<file path="src/rtl/pong_input_conditioner.sv">
// Button conditioner for the pong core: per-pin synchroniser, shared debounce prescaler,
// per-button debounce counter and registered one-clock press/release pulses.
module pong_input_conditioner #(
    parameter int unsigned NUM_BTNS       = 6,
    parameter int unsigned SYNC_STAGES    = 2,
    parameter int unsigned TICK_DIV       = 25000,
    parameter int unsigned DEBOUNCE_TICKS = 8,
    parameter bit          ACTIVE_LOW     = 1'b0
) (
    input  logic                clk,
    input  logic                rst,
    input  logic                en,
    input  logic [NUM_BTNS-1:0] btn_pins,
    output logic [NUM_BTNS-1:0] btn_state,
    output logic [NUM_BTNS-1:0] btn_press,
    output logic [NUM_BTNS-1:0] btn_release,
    output logic                sample_tick
);

    localparam int unsigned PRESC_W = (TICK_DIV > 1) ? $clog2(TICK_DIV) : 1;
    localparam int unsigned CNT_W   = (DEBOUNCE_TICKS > 1) ? $clog2(DEBOUNCE_TICKS) : 1;

    localparam logic [PRESC_W-1:0] PRESC_MAX = PRESC_W'(TICK_DIV - 1);
    localparam logic [CNT_W-1:0]   CNT_MAX   = CNT_W'(DEBOUNCE_TICKS - 1);

    // ------------------------------------------------------------------
    // Synchroniser chains (run regardless of en)
    // ------------------------------------------------------------------
    logic [NUM_BTNS-1:0] sync_q [SYNC_STAGES];
    logic [NUM_BTNS-1:0] sync_out;

    always_ff @(posedge clk or posedge rst) begin
        if (rst) begin
            for (int i = 0; i < SYNC_STAGES; i++) begin
                sync_q[i] <= '0;
            end
        end else begin
            sync_q[0] <= btn_pins;
            for (int i = 1; i < SYNC_STAGES; i++) begin
                sync_q[i] <= sync_q[i-1];
            end
        end
    end

    // Normalise polarity so that 1 always means pressed downstream.
    assign sync_out = sync_q[SYNC_STAGES-1] ^ {NUM_BTNS{ACTIVE_LOW}};

    // ------------------------------------------------------------------
    // Shared sample prescaler
    // ------------------------------------------------------------------
    logic [PRESC_W-1:0] presc_q, presc_d;

    always_comb begin
        presc_d = presc_q;
        if (en) begin
            presc_d = (presc_q == PRESC_MAX) ? '0 : presc_q + PRESC_W'(1);
        end
    end

    always_ff @(posedge clk or posedge rst) begin
        if (rst) begin
            presc_q <= '0;
        end else begin
            presc_q <= presc_d;
        end
    end

    assign sample_tick = en & (presc_q == PRESC_MAX);

    // ------------------------------------------------------------------
    // Per-button debounce
    // ------------------------------------------------------------------
    logic [CNT_W-1:0]    cnt_q [NUM_BTNS];
    logic [CNT_W-1:0]    cnt_d [NUM_BTNS];
    logic [NUM_BTNS-1:0] state_q, state_d;
    logic [NUM_BTNS-1:0] press_q, press_d;
    logic [NUM_BTNS-1:0] release_q, release_d;

    always_comb begin
        state_d   = state_q;
        press_d   = '0;
        release_d = '0;
        for (int i = 0; i < NUM_BTNS; i++) begin
            cnt_d[i] = cnt_q[i];
        end
        if (sample_tick) begin
            for (int i = 0; i < NUM_BTNS; i++) begin
                if (sync_out[i] == state_q[i]) begin
                    // One agreeing sample discards any partial run.
                    cnt_d[i] = '0;
                end else if (cnt_q[i] == CNT_MAX) begin
                    state_d[i]   = ~state_q[i];
                    cnt_d[i]     = '0;
                    press_d[i]   = ~state_q[i];
                    release_d[i] = state_q[i];
                end else begin
                    cnt_d[i] = cnt_q[i] + CNT_W'(1);
                end
            end
        end
    end

    always_ff @(posedge clk or posedge rst) begin
        if (rst) begin
            for (int i = 0; i < NUM_BTNS; i++) begin
                cnt_q[i] <= '0;
            end
            state_q   <= '0;
            press_q   <= '0;
            release_q <= '0;
        end else begin
            for (int i = 0; i < NUM_BTNS; i++) begin
                cnt_q[i] <= cnt_d[i];
            end
            state_q   <= state_d;
            press_q   <= press_d;
            release_q <= release_d;
        end
    end

    assign btn_state   = state_q;
    assign btn_press   = press_q;
    assign btn_release = release_q;

`ifndef SYNTHESIS
    a_press_release_exclusive : assert property (
        @(posedge clk) disable iff (rst) (btn_press & btn_release) == '0);
    a_no_tick_when_disabled : assert property (
        @(posedge clk) disable iff (rst) !en |-> !sample_tick);
`endif

endmodule
</file>
<file path="config.mk">
export PLATFORM = asap7
export DESIGN_NAME = pong_input_conditioner
export DESIGN_NICKNAME = d
export VERILOG_FILES = /design/src/rtl/pong_input_conditioner.sv
export SDC_FILE = /design/constraint.sdc
export NUM_CORES = 1
export LEC_CHECK = 0
export BUFFER_PORTS_ARGS = -buffer_cell BUFx2_ASAP7_75t_R
export CAP_MARGIN = 30
export CORE_MARGIN = 1.5
export CORE_UTILIZATION = 45
export CORNER = TC
export DETAILED_ROUTE_END_ITERATION = 12
export GPL_ROUTABILITY_DRIVEN = 0
export PLACE_DENSITY = 0.73
export SLEW_MARGIN = 0
export SYNTH_ARGS = -nofsm -noshare
export SYNTH_HDL_FRONTEND = slang
export SYNTH_SLANG_ARGS = --single-unit
</file>
<file path="constraint.sdc">
# times in ps, capacitances in fF
create_clock -name clk -period 280 [get_ports clk]
set_clock_uncertainty 20 [all_clocks]
set_input_delay 28 -clock clk [delete_from_list [all_inputs] [get_ports clk]]
set_output_delay 28 -clock clk [all_outputs]
set_load 0.5 [all_outputs]
</file>
<file path="asap7_excerpts/config.mk">
# Some lines of asap7/config.mk
# The design's config.mk overrides what is set with ?=.
export DONT_USE_CELLS          = *x1p*_ASAP7* *xp*_ASAP7*
export DONT_USE_CELLS          += SDF* ICG*
export IO_PLACER_H             ?= M4
export IO_PLACER_V             ?= M5
export MIN_ROUTING_LAYER       ?= M2
export MIN_CLK_ROUTING_LAYER   ?= M4
export MAX_ROUTING_LAYER       ?= M7
</file>
<file path="asap7_excerpts/tech.lef">
# Some lines of asap7/lef/asap7_tech_1x_201209.lef
LAYER M2
  TYPE ROUTING ;
  DIRECTION HORIZONTAL ;
  WIDTH 0.018 ;
  PITCH 0.045 0.036 ;
END M2
LAYER M3
  TYPE ROUTING ;
  DIRECTION VERTICAL ;
  PITCH 0.036 ;
  WIDTH 0.018 ;
END M3
LAYER M4
  TYPE ROUTING ;
  DIRECTION HORIZONTAL ;
  PITCH 0.048 ;
  WIDTH 0.024 ;
END M4
LAYER M5
  TYPE ROUTING ;
  DIRECTION VERTICAL ;
  PITCH 0.048 ;
  WIDTH 0.024 ;
END M5
LAYER M6
  TYPE ROUTING ;
  DIRECTION HORIZONTAL ;
  PITCH 0.064 ;
  WIDTH 0.032 ;
END M6
LAYER M7
  TYPE ROUTING ;
  DIRECTION VERTICAL ;
  PITCH 0.064 ;
  WIDTH 0.032 ;
  TYPE ROUTING ;
  DIRECTION VERTICAL ;
END M7
# Some lines of asap7/lef/asap7sc7p5t_28_R_1x_220121a.lef
SITE asap7sc7p5t
  CLASS CORE ;
  SIZE 0.054 BY 0.270 ;
END asap7sc7p5t
</file>
<file path="asap7_excerpts/setRC.tcl">
# Some lines of asap7/setRC.tcl
# Resistance in kohm and capacitance in fF, per um of wire. Final timing uses extracted values instead.
set_layer_rc -layer M2 -resistance 4.62311E-02 -capacitance 1.84542E-01
set_layer_rc -layer M3 -resistance 3.63251E-02 -capacitance 1.53955E-01
set_layer_rc -layer M4 -resistance 2.03083E-02 -capacitance 1.89434E-01
set_layer_rc -layer M5 -resistance 1.93005E-02 -capacitance 1.71593E-01
set_layer_rc -layer M6 -resistance 1.18619E-02 -capacitance 1.76146E-01
set_layer_rc -layer M7 -resistance 1.25311E-02 -capacitance 1.47030E-01
set_wire_rc -signal -resistance 3.23151E-02 -capacitance 1.73323E-01
set_wire_rc -clock -resistance 5.13971E-02 -capacitance 1.44549E-01
</file>
<file path="asap7_excerpts/cells.lib">
/* Excerpt of the cell library that the flow read, with its values unchanged. It holds, for a
   selection of cell families, the type with the most total area after synthesis of run 1. It also
   covers part of the worst setup path after layout of run 1. Delay tables are given for some arcs
   of that path. Units and nominal conditions, the same in each file, are given once. Other cells,
   attributes and tables are omitted. */
/* asap7/lib/NLDM/asap7sc7p5t_AO_RVT_TT_nldm_211120.lib.gz */
library (asap7sc7p5t_AO_RVT_TT_nldm_211120) {
  delay_model : table_lookup;
  capacitive_load_unit (1,ff);
  leakage_power_unit : "1pW";
  time_unit : "1ps";
  voltage_unit : "1V";
  input_threshold_pct_fall : 50;
  input_threshold_pct_rise : 50;
  nom_temperature : 25;
  nom_voltage : 0.7;
  output_threshold_pct_fall : 50;
  output_threshold_pct_rise : 50;
  slew_lower_threshold_pct_fall : 10;
  slew_lower_threshold_pct_rise : 10;
  slew_upper_threshold_pct_fall : 90;
  slew_upper_threshold_pct_rise : 90;
  operating_conditions (PVT_0P7V_25C) {
    process : 1;
    temperature : 25;
    voltage : 0.7;
  }
  cell (AO211x2_ASAP7_75t_R) {
    area : 0.23328;
    leakage_power () {
      value : 187.765;
    }
    pin (Y) {
      direction : output;
      function : "(A1 * A2) + (B) + (C)";
    }
    pin (A1) {
      direction : input;
      capacitance : 0.904652;
    }
    pin (A2) {
      direction : input;
      capacitance : 0.85239;
    }
    pin (B) {
      direction : input;
      capacitance : 0.820134;
    }
    pin (C) {
      direction : input;
      capacitance : 0.859869;
    }
  }
}
/* asap7/lib/NLDM/asap7sc7p5t_INVBUF_RVT_TT_nldm_220122.lib.gz */
library (asap7sc7p5t_INVBUF_RVT_TT_nldm_211120) {
  lu_table_template (delay_template_7x7_x1) {
    variable_1 : input_net_transition;
    variable_2 : total_output_net_capacitance;
  }
  cell (BUFx6f_ASAP7_75t_R) {
    area : 0.1458;
    pin (Y) {
      direction : output;
      function : "A";
      timing () {
        related_pin : "A";
        timing_sense : positive_unate;
        timing_type : combinational;
        cell_rise (delay_template_7x7_x1) {
          index_1 ("5, 10, 20, 40, 80, 160, 320");
          index_2 ("2.88, 5.76, 11.52, 23.04, 46.08, 92.16, 184.32");
          values ( \
            "14.6889, 17.1104, 21.3629, 29.3102, 44.8283, 75.684, 137.297", \
            "16.4199, 18.8364, 23.095, 31.0416, 46.5694, 77.4367, 139.047", \
            "19.7255, 22.1322, 26.3731, 34.3126, 49.7557, 80.5637, 142.182", \
            "24.7103, 27.1907, 31.4782, 39.4574, 54.9336, 85.8037, 147.427", \
            "31.5073, 34.1041, 38.4662, 46.4557, 61.9693, 92.7839, 154.335", \
            "40.4254, 43.3018, 47.886, 55.9021, 71.342, 102.21, 164.215", \
            "51.7087, 55.0676, 60.1395, 68.4044, 83.7605, 114.497, 176.085" \
          );
        }
      }
    }
    pin (A) {
      direction : input;
      capacitance : 1.20287;
    }
  }
  cell (INVx1_ASAP7_75t_R) {
    area : 0.04374;
    leakage_power () {
      value : 51.1588;
    }
    pin (Y) {
      direction : output;
      function : "!A";
    }
    pin (A) {
      direction : input;
      capacitance : 0.619928;
    }
  }
}
/* asap7/lib/NLDM/asap7sc7p5t_SEQ_RVT_TT_nldm_220123.lib */
library (asap7sc7p5t_SEQ_RVT_TT_nldm_220123) {
  cell (DFFASRHQNx1_ASAP7_75t_R) {
    area : 0.37908;
    leakage_power () {
      value : 288.555;
    }
    pin (QN) {
      direction : output;
      function : "IQN";
    }
    pin (CLK) {
      direction : input;
      capacitance : 0.462899;
    }
    pin (D) {
      direction : input;
      capacitance : 0.561679;
    }
    pin (RESETN) {
      direction : input;
      capacitance : 0.73979;
    }
    pin (SETN) {
      direction : input;
      capacitance : 1.07945;
    }
    ff (IQN,IQNN) {
      clear : "!SETN";
      clocked_on : "CLK";
      next_state : "!D";
      preset : "!RESETN";
    }
  }
}
/* asap7/lib/NLDM/asap7sc7p5t_SIMPLE_RVT_TT_nldm_211120.lib.gz */
library (asap7sc7p5t_SIMPLE_RVT_TT_nldm_211120) {
  lu_table_template (delay_template_7x7_x1) {
    variable_1 : input_net_transition;
    variable_2 : total_output_net_capacitance;
  }
  cell (AND4x1_ASAP7_75t_R) {
    area : 0.10206;
    leakage_power () {
      value : 92.1278;
    }
    pin (Y) {
      direction : output;
      function : "(A * B * C * D)";
    }
    pin (A) {
      direction : input;
      capacitance : 0.59462;
    }
    pin (B) {
      direction : input;
      capacitance : 0.552521;
    }
    pin (C) {
      direction : input;
      capacitance : 0.549304;
    }
    pin (D) {
      direction : input;
      capacitance : 0.567779;
    }
  }
  cell (AND4x2_ASAP7_75t_R) {
    area : 0.11664;
    pin (Y) {
      direction : output;
      function : "(A * B * C * D)";
      timing () {
        related_pin : "A";
        timing_sense : positive_unate;
        timing_type : combinational;
        cell_rise (delay_template_7x7_x1) {
          index_1 ("5, 10, 20, 40, 80, 160, 320");
          index_2 ("1.44, 2.88, 5.76, 11.52, 23.04, 46.08, 92.16");
          values ( \
            "32.781, 37.4793, 45.1791, 58.1731, 81.8767, 127.812, 219.11", \
            "33.7858, 38.5448, 46.2172, 59.23, 82.975, 128.907, 220.199", \
            "36.3414, 41.0881, 48.7521, 61.7787, 85.5139, 131.456, 222.754", \
            "42.2259, 46.9299, 54.574, 67.6223, 91.3509, 137.3, 228.606", \
            "51.1728, 55.9796, 63.7898, 76.9806, 100.775, 146.751, 238.056", \
            "64.2386, 69.2081, 76.9927, 90.1852, 114.16, 160.396, 251.738", \
            "82.1692, 87.5364, 95.6727, 108.818, 132.772, 179.23, 271.212" \
          );
        }
      }
    }
    pin (A) {
      direction : input;
      capacitance : 0.594102;
    }
    pin (B) {
      direction : input;
      capacitance : 0.551155;
    }
    pin (C) {
      direction : input;
      capacitance : 0.548683;
    }
    pin (D) {
      direction : input;
      capacitance : 0.565816;
    }
  }
}
</file>
Yosys cells after proc, flatten, opt, wreduce, memory -nomap -nowiden
Cells that the tools add are included.

Register bits after elaboration: 63. Bits in latches: 0. Memory bits (writable): 0. ROM bits: 0. Bits of input ports: 9. Output and inout bits: 19. Logic and storage cells: 95. Memories kept: 0.

Add/sub/neg operators: 7. Multiply operators: 0. Divide/modulo/power cells: 0. Magnitude comparators: 0. Equality and inequality tests: 13. Shift operators: 0. Muxes and demuxes: 39. Bitwise gates (word level): 13. Reductions and logical operators: 6.

Operator list (count): two-way mux 3 bit (12); two-way mux 1 bit (24); adder 3 x 1 -> 3 bit, second input constant (6); == test 3 bit, second input constant (6); AND reduction 3 bit (6); adder 15 x 1 -> 15 bit, second input constant (1); == test 15 bit, second input constant (1); two-way mux 15 bit (1); two-way mux 6 bit (2); NOT 1 bit (12); == test 1 bit (6); AND 1 bit (1).

Logic depth before layout (Yosys ltp)
Gate-level depths: netlist of run 1.

Depth after elaboration: 4. Depth in mapped cells: 7. Gate-level depth less buffers: 4.

Least setup slack after synthesis of run 1
OpenSTA, ideal clock, no wires.

Kind: flip-flop to flip-flop. From: register presc_q[5]. To: register presc_q[12]. Arrival time: 263.2 ps. Path slack: -22.1 ps. Stages on the path, launching flop included: 6. Buffers on the path: 1. Path through: DFFASRHQNx1 -> OR4x1 -> OR5x1 -> BUFx3 -> OR4x1 -> XOR2x2.

Cells in the longest elaborated chain, start to end: 2. Elaborated cells on any way between the ends: 3.

Ends and longest elaborated chain: start: declaration (RTL line 51) `logic [PRESC_W-1:0] presc_q, presc_d;`; start signal: assignment (RTL line 64) `presc_q <= presc_d;`; adder 15 x 1 -> 15 bit or == test 15 bit (tied branches) (RTL line 56) `presc_d = (presc_q == PRESC_MAX) ? '0 : presc_q + PRESC_W'(1);`; two-way mux 15 bit * (RTL line 56).

Every way passes the cells marked *; elsewhere a longest branch is shown, timed or not. A chain may end at the register's enable or synchronous reset.

Worst setup path in the final report of run 1
From: register presc_q[9]. To: output port sample_tick.

Cells in the longest elaborated chain, start to end: 2.

Ends and longest elaborated chain: == test 15 bit (RTL line 68) `assign sample_tick = en & (presc_q == PRESC_MAX);`; AND 1 bit (RTL line 68); end: declaration (RTL line 17) `output logic sample_tick`.

No other way between the ends.

The excerpt's cells in the synthesized netlist of run 1
Instances and area: DFFASRHQNx1 (count 63, total area 23.882 µm²); INVx1 (count 62, total area 2.712 µm²); AO211x2 (count 10, total area 2.333 µm²); AND4x1 (count 20, total area 2.041 µm²); AND4x2 (count 10, total area 1.166 µm²); BUFx6f (count 6, total area 0.875 µm²); other types (22) (count 131, total area 13.909 µm²); total (count 302, total area 46.918 µm²).

Slew, load and delay along the final worst setup path of run 1
With extracted wires. A load is pins plus wire; the timer also models wire resistance, so a delay can differ from the table's value at that load.

Kind: flip-flop to output port. Launch clock arrival: 63.3 ps.

Arc by arc: DFFASRHQNx1 (arc CLK to QN, transitions rise to rise, wire delay to the input 0.0 ps, input slew 33.2 ps, load capacitance 1.50 fF, arc delay 65.6 ps, arrival at the output 128.9 ps); AND4x1 (arc A to Y, transitions rise to rise, wire delay to the input 0.1 ps, input slew 26.8 ps, load capacitance 1.61 fF, arc delay 36.8 ps, arrival at the output 165.8 ps); AND4x2 (arc A to Y, transitions rise to rise, wire delay to the input 0.2 ps, input slew 22.6 ps, load capacitance 2.12 fF, arc delay 39.2 ps, arrival at the output 205.3 ps); AND3x4 (arc C to Y, transitions rise to rise, wire delay to the input 0.3 ps, input slew 20.1 ps, load capacitance 2.97 fF, arc delay 31.1 ps, arrival at the output 236.8 ps); BUFx6f (arc A to Y, transitions rise to rise, wire delay to the input 0.9 ps, input slew 15.7 ps, load capacitance 0.73 fF, arc delay 16.5 ps, arrival at the output 254.2 ps).

Arrival time: 254.2 ps. Required time: 232.0 ps. Path slack: -22.2 ps.

==> flow_results.org, run 1 <==
** Worst setup path
- At the worst endpoint, the required time is about 230 ps.
- R2R Setup Slk :: -21 ps
- In this run the worst path has a maximum fanout of 2.
- Setup crit start kind :: flip-flop
- Data arrival time of the critical path :: ~250 ps
- Nature of the critical path endpoint :: output pin
- Kind of critical path :: flip-flop to output pin

** Die
- Die Ht :: 13.2 um
- The floorplan step defined a die boundary enclosing 175 um^2.
- For this configuration, the core starts out at a cell density of 0.463.
- The core region is just over 100 um^2.
- Die span in x :: 13.2 um
- In this run the count of I/O pins placed on the die edge is 28.
- Number of placement rows :: 37

** Power and ir drop
- Switching power total :: 0.000202 W
- Across the VDD grid, the largest voltage drop is 3.54 mV.
- Comb power frac :: 0.290
- Clock network fraction of design power :: 0.311
- The share of total power dissipated in sequential elements is 0.399.
- Design Power :: 0.000597 W
- Leakage power total :: 47.1 nW
- Total power divided by cell area :: approximately 9500 nW/um^2
- The internal power of the cells totals slightly below 0.0004 W.
- Of the total power, the share spent switching nets is 0.339.

** STA
- Headroom to the max-slew limit came out at 0.690.
- Setup repair after global routing could not meet its margin everywhere.
- In the finished design, the share of the clock period the worst path needs comes to 1.08.
- Number of max-slew violations in the final report :: 0
- Final worst slack :: -22.2 ps
- The hold violation count in the final report came to 0.
- Setup violations remaining at the end of the flow were counted as 26.
- Top achievable clock speed :: 3310 MHz
- After layout, the minimum clock period comes to 302 ps.
- Final-layout setup total negative slack :: -360 ps
- For the pin with the worst max-slew slack, the measured transition is 99.2 ps.

** Synth
- Yosys warning total :: 1
- Counting flops and latches in the post-synthesis netlist gives 63.
- Counting instances in the post-synthesis netlist gives the leading cell types as DFFASRHQNx1_ASAP7_75t_R (63), INVx1_ASAP7_75t_R (62), AND4x1_ASAP7_75t_R (20).
- Primary FF master, synth :: DFFASRHQNx1_ASAP7_75t_R
- Library cell occupying the most area in the post-synthesis netlist :: DFFASRHQNx1_ASAP7_75t_R
- Area share of the leading cell type in the synthesized netlist :: 0.509
- Gate count after technology mapping :: 302
- The share of the Yosys chip area taken by registers is 0.509.
- In the synthesized netlist the async set-or-reset flop fraction comes to 1.00.
- After synthesis, the mean cell area works out to 0.155 um^2.
- By area the synthesized netlist is led by DFFASRHQNx1_ASAP7_75t_R (51%), INVx1_ASAP7_75t_R (5.8%), AO211x2_ASAP7_75t_R (5.0%), AND4x1_ASAP7_75t_R (4.4%), XOR2x2_ASAP7_75t_R (3.4%).
- Mapped cell area :: 46.9 um^2
- After synthesis, the netlist uses 28 different library cells.
- By instance count, the leading cell after synthesis is DFFASRHQNx1_ASAP7_75t_R.

** Placement
- During placement, the flow inserted port buffers numbering 27.
- Including well taps, the total number of placed cells is 476.
- Half-perimeter wire length after detailed placement :: approximately 580 um
- Area after detailed placement :: 55.2 um^2

** Drt
- Wire length on M2 :: between 300 and 400 um
- After detailed routing, the M3 layer carries 489 um of wire.
- Iteration-0 DRC Markers :: 99
- Antenna violation net count after detailed routing :: 0
- For this run, the detailed router's first-pass iteration total came to 4.
- For this block, the routed nets add up to between 900 and 1000 um of wire.
- Vias/cell :: about 6.4
- M4 wirelength from detailed routing :: 67 um
- For this run, design rule violations remaining after detail routing come to 0.
- Routed wire length per instance :: 1.68 um
- DR vias :: 3449

** Finish
- The repair_antennas step left the layout with diodes totalling 0.
- After the last flow step, the layout net total stands at 470.
- Final Instance Area :: around 63 um^2
- Final Non-Filler Cells :: 540
- Post-layout util :: 0.618
- Synthesis-to-layout area growth :: 33.6%
- In the final layout, the share of cells above drive strength 1 is 0.393.

** Global route
- Largest net degree at the start of global routing :: between 40 and 50
- The first global-routing pass estimated about 1400 um of wire.
- The number of global-route vias before repair came to 3174.
- Global route overflow :: 0
- Most Used Layer, Global Route :: M2
- In the global route stage, M4 resource usage came out at 0.0146.
- Across every metal layer, demand over resource in global routing totals 0.0622.
- Routing usage on M2 :: 0.132
- For this run, global-route usage on M3 was measured as 0.130.

** Clock network
- Post-CTS clock slew at the launch and capture registers of the worst setup and hold paths :: 33 ps
- The clock passes through at most 2 buffers.
- CTS root buf :: BUFx2_ASAP7_75t_R
- For the worst-skew pair, the clock arrives at the later sink with an insertion delay of 63 ps.
- Depth of the CTS H-tree :: 3
- TritonCTS built the clock tree.
- Clock tree synthesis inserted a total of 9 buffers.
- The tree built by TritonCTS fans out to 63 sinks.

** Min path
- The path class of the tightest hold or removal check is input pin to flip-flop.

** Run status
- The final reports fail on negative setup slack.
- Result of the run :: finished, violations left

** Flow run
- Max-cap violation count :: 0
[routing by layer]
metal,part of all wire,up-vias
M7,0,-
M6,0,0
M5,0.032,0
M4,0.074,34
M3,0.54,201
M2,0.35,1901
M1,-,1313
[cells in the final DEF (no fill, tap or decap), types with 3 or more instances in the layout]
master,count
BUFx6f_ASAP7_75t_R,12
BUFx10_ASAP7_75t_R,3
BUFx2_ASAP7_75t_R,68
AO211x2_ASAP7_75t_R,10
OA211x2_ASAP7_75t_R,3
XOR2x2_ASAP7_75t_R,10
OR2x2_ASAP7_75t_R,4
AND2x2_ASAP7_75t_R,4
OR5x1_ASAP7_75t_R,9
BUFx3_ASAP7_75t_R,29
OR4x1_ASAP7_75t_R,10
XNOR2x2_ASAP7_75t_R,5
OAI21x1_ASAP7_75t_R,5
TIEHIx1_ASAP7_75t_R,63
NOR2x1_ASAP7_75t_R,3
AND4x1_ASAP7_75t_R,19
OR3x1_ASAP7_75t_R,12
AND5x2_ASAP7_75t_R,9
AOI21x1_ASAP7_75t_R,5
DFFASRHQNx1_ASAP7_75t_R,63
AND4x2_ASAP7_75t_R,11
INVx1_ASAP7_75t_R,60
AND5x1_ASAP7_75t_R,3
INVx4_ASAP7_75t_R,3
AND3x1_ASAP7_75t_R,18
AO21x1_ASAP7_75t_R,9
[layout make-up]
type                    instances  area [um^2]
fillers                       485         38.7
multi-input cells             161         20.5
repair buffers                101         9.04
flip-flops and latches         63         23.9
clock buffers                  13         1.34
tie cells                      63         2.76
clock inverters                 3        0.262
inverters                      62         2.74
well taps                      74         2.16
[sequential cells by signal, indices dropped and copies added, names as in the netlist]
name         count
sync_out         6
btn_release      6
btn_state        6
sync_q           6
cnt_q           18
btn_press        6
presc_q         15
[metrics by stage]
step / hold slack, ps / worst slack [ps]
floorplan: -2.38 / -15.7
detailed placement: 13.5 / -4.99
CTS: 0.950 / -26.5
global route: 0.737 / -34.7
global placement: 13.4 / -3.46
finish: 7.07 / -22.2
[final timing paths]
path / from / to / cells past startpoint
max: presc_q[9] / sample_tick / 4
min: en / presc_q[1] / 5
max reg2reg: presc_q[9] / cnt_q[4] / 7
min reg2reg: sync_q[9] / sync_out[3] / 1
max in group asynchronous: rst / btn_release[5] / 6
min in group asynchronous: rst / btn_state[3] / 6
[worst max-delay path: stages, from the launching register on]
cell and delay [ps]:
DFFASRHQNx1_ASAP7_75t_R 66, AND4x1_ASAP7_75t_R 37, AND4x2_ASAP7_75t_R 39, AND3x4_ASAP7_75t_R 31
BUFx6f_ASAP7_75t_R 16
[kinds of logic after synthesis]
logic type,count (synthesis),synth area share
other,1,0.000932
DFF,63,0.509
AOI/OAI and AO/OA,35,0.108
xor gates and xnor gates,15,0.0513
buffers and inverters,77,0.0914
and+or+nand+nor,111,0.240
[power groups by stage]
stage / Sequential [W] / Combinational, W / Clock (W)
after CTS: 0.000237 / 0.000168 / 0.000188
after global placement: 0.000246 / 0.000145 / 0
after detailed placement: 0.000246 / 0.000146 / 0
after floorplan: 0.000253 / 0.0000987 / 0
after global routing: 0.000240 / 0.000181 / 0.000199
final: 0.000238 / 0.000173 / 0.000185
[timing repair]
action                                 in CTS  in global routing
pin swaps                                   6                  8
setup buffers                              12                  2
hold buffers                               29                  3
setup endpoints to repair                  19                 36
cloned                                      0                  2
gates resized for setup                     4                 18
endpoints found under the hold margin      26                  3
No activity file was read; power rests on OpenSTA's default activity.
==> inputs of run 2 (changes only) <==
Settings changed: ABC_AREA set to 1.
==> flow_results.org, run 2 <==
** STA
- Worst Tran Pin Value :: 77.0 ps (-22.2 ps)
- Final worst slack :: -7.38 ps (+14.9 ps)
- The setup violation total in the final timing report is 4 (-85%).
- The hold violation count in the final report came to 0 (unchanged).
- The maximum clock frequency is 3480 MHz (+5.2%).
- Setup repair after global routing could not meet its margin everywhere.
- Max transition margin :: 0.759 (+0.0695)
- Part of the cycle the worst path needs :: 1.03 (-0.0531)
- Minimum clock period :: 287 ps (-14.9 ps)
- The max-slew violation count is 0 (unchanged).

** Finish
- From synthesis to final layout, the design area changed by 27.7%.
- The top cell types in the final layout, fill and taps aside, are INVx1_ASAP7_75t_R (79), BUFx2_ASAP7_75t_R (69), DFFASRHQNx1_ASAP7_75t_R (63), TIEHIx1_ASAP7_75t_R (63), NAND2x1_ASAP7_75t_R (35).
- Leaving out fill and tap cells, the most frequent cell in the layout is INVx1_ASAP7_75t_R.
- Proportion of layout cells with a drive suffix above 1 :: 0.307 (-0.0855)
- Final Non-Filler Cells :: 574 (+6.3%)
- The post-route standard cell area excluding fillers came to 62.4 um^2 (-0.42%).
- Counting flops per register, the top entry is cnt_q.
- The number of diodes added for antenna fixing was 0 (unchanged).
- Post-layout util :: 0.587 (-0.0313)
- Max reg flops :: 18 (unchanged)
- Largest registers :: cnt_q x18, presc_q x15
- Count of nets after finishing :: 502 (+6.8%)

** Clock network
- Post-CTS clock slew at the launch and capture registers of the worst setup and hold paths :: 34 ps (about the same)
- The sink count of the clock tree was 63 (unchanged).
- The number of buffers created by CTS came to 9 (unchanged).
- Depth of the CTS H-tree :: 3 (unchanged)
- TritonCTS built the clock tree.
- The clock latency reported for the late side of the worst-skew pair is 64 ps (about the same).
- The cell sitting at the root of the clock tree is a BUFx2_ASAP7_75t_R.
- Maximum buffer depth of the clock tree :: 2 (unchanged)

** Synth
- Mapped cell area :: 48.9 um^2 (+4.2%)
- Most used standard cell by instance count after synthesis :: INVx1_ASAP7_75t_R
- The number of warning messages in the yosys log was 1 (unchanged).
- The average cell area after synthesis was 0.145 um^2 (-6.9%).
- Area share of the leading cell type in the synthesized netlist :: 0.488 (-0.0206)
- In the synthesized netlist the dominant register cell turns out to be DFFASRHQNx1_ASAP7_75t_R.
- The flip-flop and latch count after synthesis was 63 (unchanged).
- Library cell occupying the most area in the post-synthesis netlist :: DFFASRHQNx1_ASAP7_75t_R
- The share of synthesized area occupied by flip-flops and latches is 0.488 (-0.0206).
- The synthesized instance count was 338 (+12%).
- The proportion of register bits with asynchronous set or reset after synthesis is 1.00 (unchanged).
- Most frequent cells after synthesis :: INVx1_ASAP7_75t_R (83), DFFASRHQNx1_ASAP7_75t_R (63), NAND2x1_ASAP7_75t_R (36)
- The count of different cell masters after synthesis is 26 (-7.1%).
- After synthesis, the cell types taking the most area are DFFASRHQNx1_ASAP7_75t_R (49%), INVx1_ASAP7_75t_R (7.4%), NAND2x1_ASAP7_75t_R (6.4%), OAI21x1_ASAP7_75t_R (6.4%), NOR2x1_ASAP7_75t_R (6.1%).

** Drt
- The antenna violation net count after detailed routing is 0 (unchanged).
- Vias/cell :: 5.32 (-17%)
- Number of remaining DRC errors :: 0 (unchanged)
- The detail-routed net length per standard cell is 1.32 um (-22%).
- Iteration-0 DRC Markers :: 41 (-59%)
- The vias after detailed routing came to 3053 (-11%).
- Number of iterations in the first detailed-routing pass :: 2 (-2)
- The total wire length is 758 um (-17%).

** Flow run
- Max-cap violation count :: 0 (unchanged)

** Placement
- Port Buffers :: 27 (unchanged)
- The detailed placer's ending HPWL was 550 um (-6.0%).
- The number of cells after detailed placement is 517 (+8.6%).
- Area after detailed placement :: 56.9 um^2 (+3.0%)

** Die
- Die Ht :: 13.4 um (+1.6%)
- Die area :: 180 um^2 (+3.3%)
- Boundary pin count :: 28 (unchanged)
- The number of rows in the core area came to 38 (+2.7%).
- Area of the core :: 106 um^2 (+4.9%)
- The horizontal die dimension is 13.4 um (+1.6%).
- The effective utilization at floorplan was 0.460 (-0.00292).

** Worst setup path
- The worst setup path is of the flip-flop to output pin kind.
- Data arrival time of the critical path :: 239 ps (-15 ps)
- Nature of the critical path endpoint :: output pin
- Critical path required time :: 232 ps (about the same)
- Maximum fanout along the worst path :: 2 (unchanged)
- STA classifies the critical path startpoint as a flip-flop.

** Power and ir drop
- Design Power :: 0.000628 W (+5.2%)
- Total power divided by cell area :: 10100 nW/um^2 (+5.7%)
- The total leakage power is 46.3 nW (-1.8%).
- The maximum ir drop on the vdd rail is 3.06 mV (-14%).

** Global route
- The largest net degree at the start of global routing was 51 (+6.3%).
- Global route overflow :: 0 (unchanged)
- The overall global routing resource usage came to 0.0570 (-0.00522).
- The wire length of the first global-routing pass was 1330 um (-6.8%).
- Via count of the first global-routing pass :: 3057 (-3.7%)

** Run status
- The flow ran to the end, but the final reports show violations.
- The checks that failed: negative setup slack.

** Min path
- Tightest Hold Check Type :: input pin to async pin
[run 2: power breakdown]
part | total, W | switching (W) | internal, W
combinational | 0.000199 | 0.000108 | 0.0000911
clock | 0.000187 | 0.0000932 | 0.0000940
sequential | 0.000242 | 0.0000201 | 0.000222
[run 2: layout make-up]
cell class,count,area [um^2]
tie,63,2.76
sequential,63,23.9
timing repair buffer,87,7.14
clock buffer,15,1.56
multi-input combinational,181,20.7
fill,549,43.9
inverter,88,4.04
clock inverter,1,0.0875
tap,76,2.22
[run 2: cell families (layout without fill, tap and decap cells)]
kind of cell / count (synthesis) / count (layout) / share of synthesized area
other cells: 1 / 63 / 0.000894
simple gates: 136 / 136 / 0.301
flops: 63 / 63 / 0.488
buf+inv: 93 / 191 / 0.0963
compound gates: 38 / 38 / 0.0903
xor+xnor: 7 / 7 / 0.0230
[run 2: worst max-delay path, cell delays in order (launching register included)]
cell	delay, ps
DFFASRHQNx1_ASAP7_75t_R	77
NAND3x2_ASAP7_75t_R	29
NOR3x2_ASAP7_75t_R	22
NAND2x2_ASAP7_75t_R	21
INVx6_ASAP7_75t_R	10
BUFx6f_ASAP7_75t_R	16
[run 2: path summary, 6_finish.rpt]
check,cells past startpoint,to,start,slack (ps)
hold reg to reg,1,sync_out[5],sync_q[11],23
max in group asynchronous,5,btn_release[4],rst,201
hold / removal,5,presc_q[13],rst,5
setup / recovery,5,sample_tick,presc_q[4],-7
min in group clk,5,sync_q[6],btn_pins[0],9
setup reg to reg,9,presc_q[11],presc_q[0],-3
[run 2: stage by stage]
stage	setup slack (ps)	setup TNS [ps]	hold slack, ps
final	-7.38	-10.9	4.55
after detailed placement	2.12	0	13.5
after CTS	-12.8	-17.2	2.46
after floorplan	-18.4	-210	-2.38
after global routing	-22.1	-99.3	0.693
after global placement	9.03	0	13.4
[run 2: per-layer routing]
| metal | wire length [um] | vias to the layer above | global-route usage |
|---|---|---|---|
| M7 | 0 | - | 0 |
| M6 | 0 | 0 | 0 |
| M5 | 35 | 0 | 0.0291 |
| M4 | 52 | 30 | 0.0141 |
| M3 | 390 | 99 | 0.118 |
| M2 | 280 | 1669 | 0.117 |
| M1 | - | 1255 | - |
[run 2: timing repair]
| action | CTS | global route |
|---|---|---|
| pin swaps | 5 | 4 |
| setup endpoints to repair | 4 | 30 |
| hold buffers | 30 | 2 |
| hold endpoints to repair | 21 | 2 |
| setup buffers | 7 | 2 |
| gates resized for setup | 12 | 8 |
==> inputs of run 3 (changes only) <==
Settings changed: CORE_ASPECT_RATIO set to 0.75.
==> flow_results.org, run 3 (synthesized netlist as in run 2, its figures left out) <==
** Run status
- Result of the run :: finished, violations left
- The final reports fail on negative setup slack.

** Finish
- The area growth from synthesis to layout was 27.8% (about the same).
- The share of layout cells above drive strength 1 was 0.310 (+0.00277).
- Max reg flops :: 18 (unchanged)
- Leading cell types in the layout, fill and taps excluded :: INVx1_ASAP7_75t_R (80), DFFASRHQNx1_ASAP7_75t_R (63), TIEHIx1_ASAP7_75t_R (63), BUFx2_ASAP7_75t_R (56), NAND2x1_ASAP7_75t_R (34)
- Leading cell type in the layout, fill and taps excluded :: INVx1_ASAP7_75t_R
- Post-layout util :: 0.603 (+0.0164)
- The post-route standard cell area excluding fillers came to 62.5 um^2 (about the same).
- The number of diodes added for antenna fixing was 0 (unchanged).
- Largest registers :: cnt_q x18, presc_q x15
- Ranked by flip-flop count, first place goes to cnt_q.
- The net count reported at finish is 504 (+0.40%).

** Die
- Area of the core :: 104 um^2 (-2.6%)
- Die Ht :: 12.0 um (-10%)
- The number of rows in the core area is 32 (-16%).
- Die span in x :: 15.0 um (+12%)
- The effective utilization at floorplan is 0.472 (+0.0124).
- The die area is 181 um^2 (+0.37%).
- Boundary pin count :: 28 (unchanged)

** STA
- Part of the cycle the worst path needs :: 1.01 (-0.0140)
- The shortest period the worst path allows was 283 ps (-3.92 ps).
- Worst Tran Pin Value :: 121 ps (+43.7 ps)
- Setup repair after global routing missed its margin :: yes
- Number of max-slew violations in the final report :: 0 (unchanged)
- The hold violation count in the final report is 0 (unchanged).
- Top achievable clock speed :: 3530 MHz (+1.4%)
- The least setup slack across all paths after layout was -3.46 ps (+3.92 ps).
- Max transition margin :: 0.623 (-0.137)
- Final setup fails :: 4 (unchanged)

** Placement
- The detailed placer's ending HPWL is 578 um (+5.1%).
- The number of input and output port buffers inserted is 27 (unchanged).
- Area after detailed placement :: 56.6 um^2 (-0.46%)

** Clock network
- Post-CTS clock slew at the launch and capture registers of the worst setup and hold paths :: 22 ps (-12 ps)
- CTS tree :: built
- CTS root buf :: BUFx4_ASAP7_75t_R
- The number of buffers on the longest clock path was 2 (unchanged).
- The clock latency reported for the late side of the worst-skew pair was 62 ps (-2 ps).
- The sink count of the clock tree is 63 (unchanged).
- Depth of the CTS H-tree :: 3 (unchanged)
- The number of buffers created by CTS came to 9 (unchanged).

** Drt
- Routed wire length per instance :: 1.44 um (+8.8%)
- The detailed-route vias per instance was 5.63 (+5.9%).
- Iteration-0 DRC Markers :: 49 (+20%)
- DR vias :: 3176 (+4.0%)
- The antenna violation net count after detailed routing is 0 (unchanged).
- Number of iterations in the first detailed-routing pass :: 3 (+1)
- The total wire length was 810 um (+6.9%).
- Number of remaining DRC errors :: 0 (unchanged)

** Worst setup path
- Maximum fanout along the worst path :: 2 (unchanged)
- Critical path required time :: 232 ps (about the same)
- Nature of the critical path endpoint :: output pin
- The data arrival time of the critical path came to 235 ps (-4 ps).
- The critical path in this run is classified as flip-flop to output pin.
- Setup crit start kind :: flip-flop

** Global route
- The wire length of the first global-routing pass came to 1360 um (+2.0%).
- Global-route usage over all layers :: 0.0573 (+0.000242)
- Largest net degree at the start of global routing :: 64 (+25%)
- The number of global-route vias before repair is 3013 (-1.4%).
- The leftover overflow at the end of global routing came to 0 (unchanged).

** Power and ir drop
- Peak supply drop :: 3.15 mV (+2.9%)
- Leakage power total :: 47.0 nW (+1.5%)
- Total power divided by cell area :: 10700 nW/um^2 (+6.1%)

** Flow run
- Max-cap violation count :: 0 (unchanged)

** Min path
- Tightest Hold Check Type :: input pin to async pin
run 3: cell count changes in the layout (fill, tap and decap cells not counted), sizes merged:
cell | previous run | this run
BUF | 102 | 104
run 3: metal layers:
metal	wire length, um	vias up	global-route usage	share of wire
M3	398	139	0.113	0.49
M6	0	0	0	0
M2	314	1753	0.126	0.39
M1	-	1258	-	-
M5	20	0	0.0168	0.025
M4	75	26	0.0234	0.093
M7	0	-	0	0
run 3: report_power, final:
| group | internal [W] | total (W) | switching, W |
|---|---|---|---|
| clock network | 0.000122 | 0.000216 | 0.0000936 |
| logic | 0.0000962 | 0.000207 | 0.000111 |
| registers | 0.000223 | 0.000244 | 0.0000207 |
run 3: critical path, cell delays in order, from the launching register on:
cell and delay, ps:
DFFASRHQNx1_ASAP7_75t_R 68, INVx2_ASAP7_75t_R 18, NAND3x2_ASAP7_75t_R 19, NOR3x2_ASAP7_75t_R 21, NAND2x2_ASAP7_75t_R 20, INVx6_ASAP7_75t_R 10, BUFx6f_ASAP7_75t_R 16
run 3: final timing paths:
| path | start | to | slack (ps) | cells past startpoint |
|---|---|---|---|---|
| min reg2reg | sync_q[11] | sync_out[5] | 24 | 1 |
| max | presc_q[14] | sample_tick | -3 | 6 |
| min in group clk | btn_pins[4] | sync_q[10] | 12 | 5 |
| max in group asynchronous | rst | btn_state[4] | 191 | 5 |
| min | rst | cnt_q[0] | 5 | 5 |
| max reg2reg | presc_q[6] | btn_state[0] | -3 | 8 |
run 3: per-stage QoR:
stage	setup WS, ps	TNS, ps	total power (W)	hold WS [ps]	cells
floorplan	-18.4	-210	0.000392	-2.38	400
global placement	9.79	0	0.000426	13.4	506
detailed placement	4.87	0	0.000428	13.5	506
CTS	-4.72	-17.3	0.000658	0.639	556
global route	-13.8	-98.9	0.000689	7.02	564
finish	-3.46	-8.20	0.000667	4.75	564
run 3: layout make-up:
cell class / count / area [um^2]
Fill cell: 539 / 41.1
Inverter: 88 / 4.02
Tie cell: 63 / 2.76
Clock inverter: 1 / 0.0729
Clock buffer: 15 / 1.85
Multi-Input combinational cell: 181 / 20.8
Tap cell: 64 / 1.87
Timing Repair Buffer: 89 / 7.23
Sequential cell: 63 / 23.9
run 3: timing repair:
action	CTS	global route
hold endpoints to repair	71	1
pin swaps	4	6
setup endpoints to repair	1	31
hold buffers	27	1
gates resized for setup	9	9
setup buffers	7	7
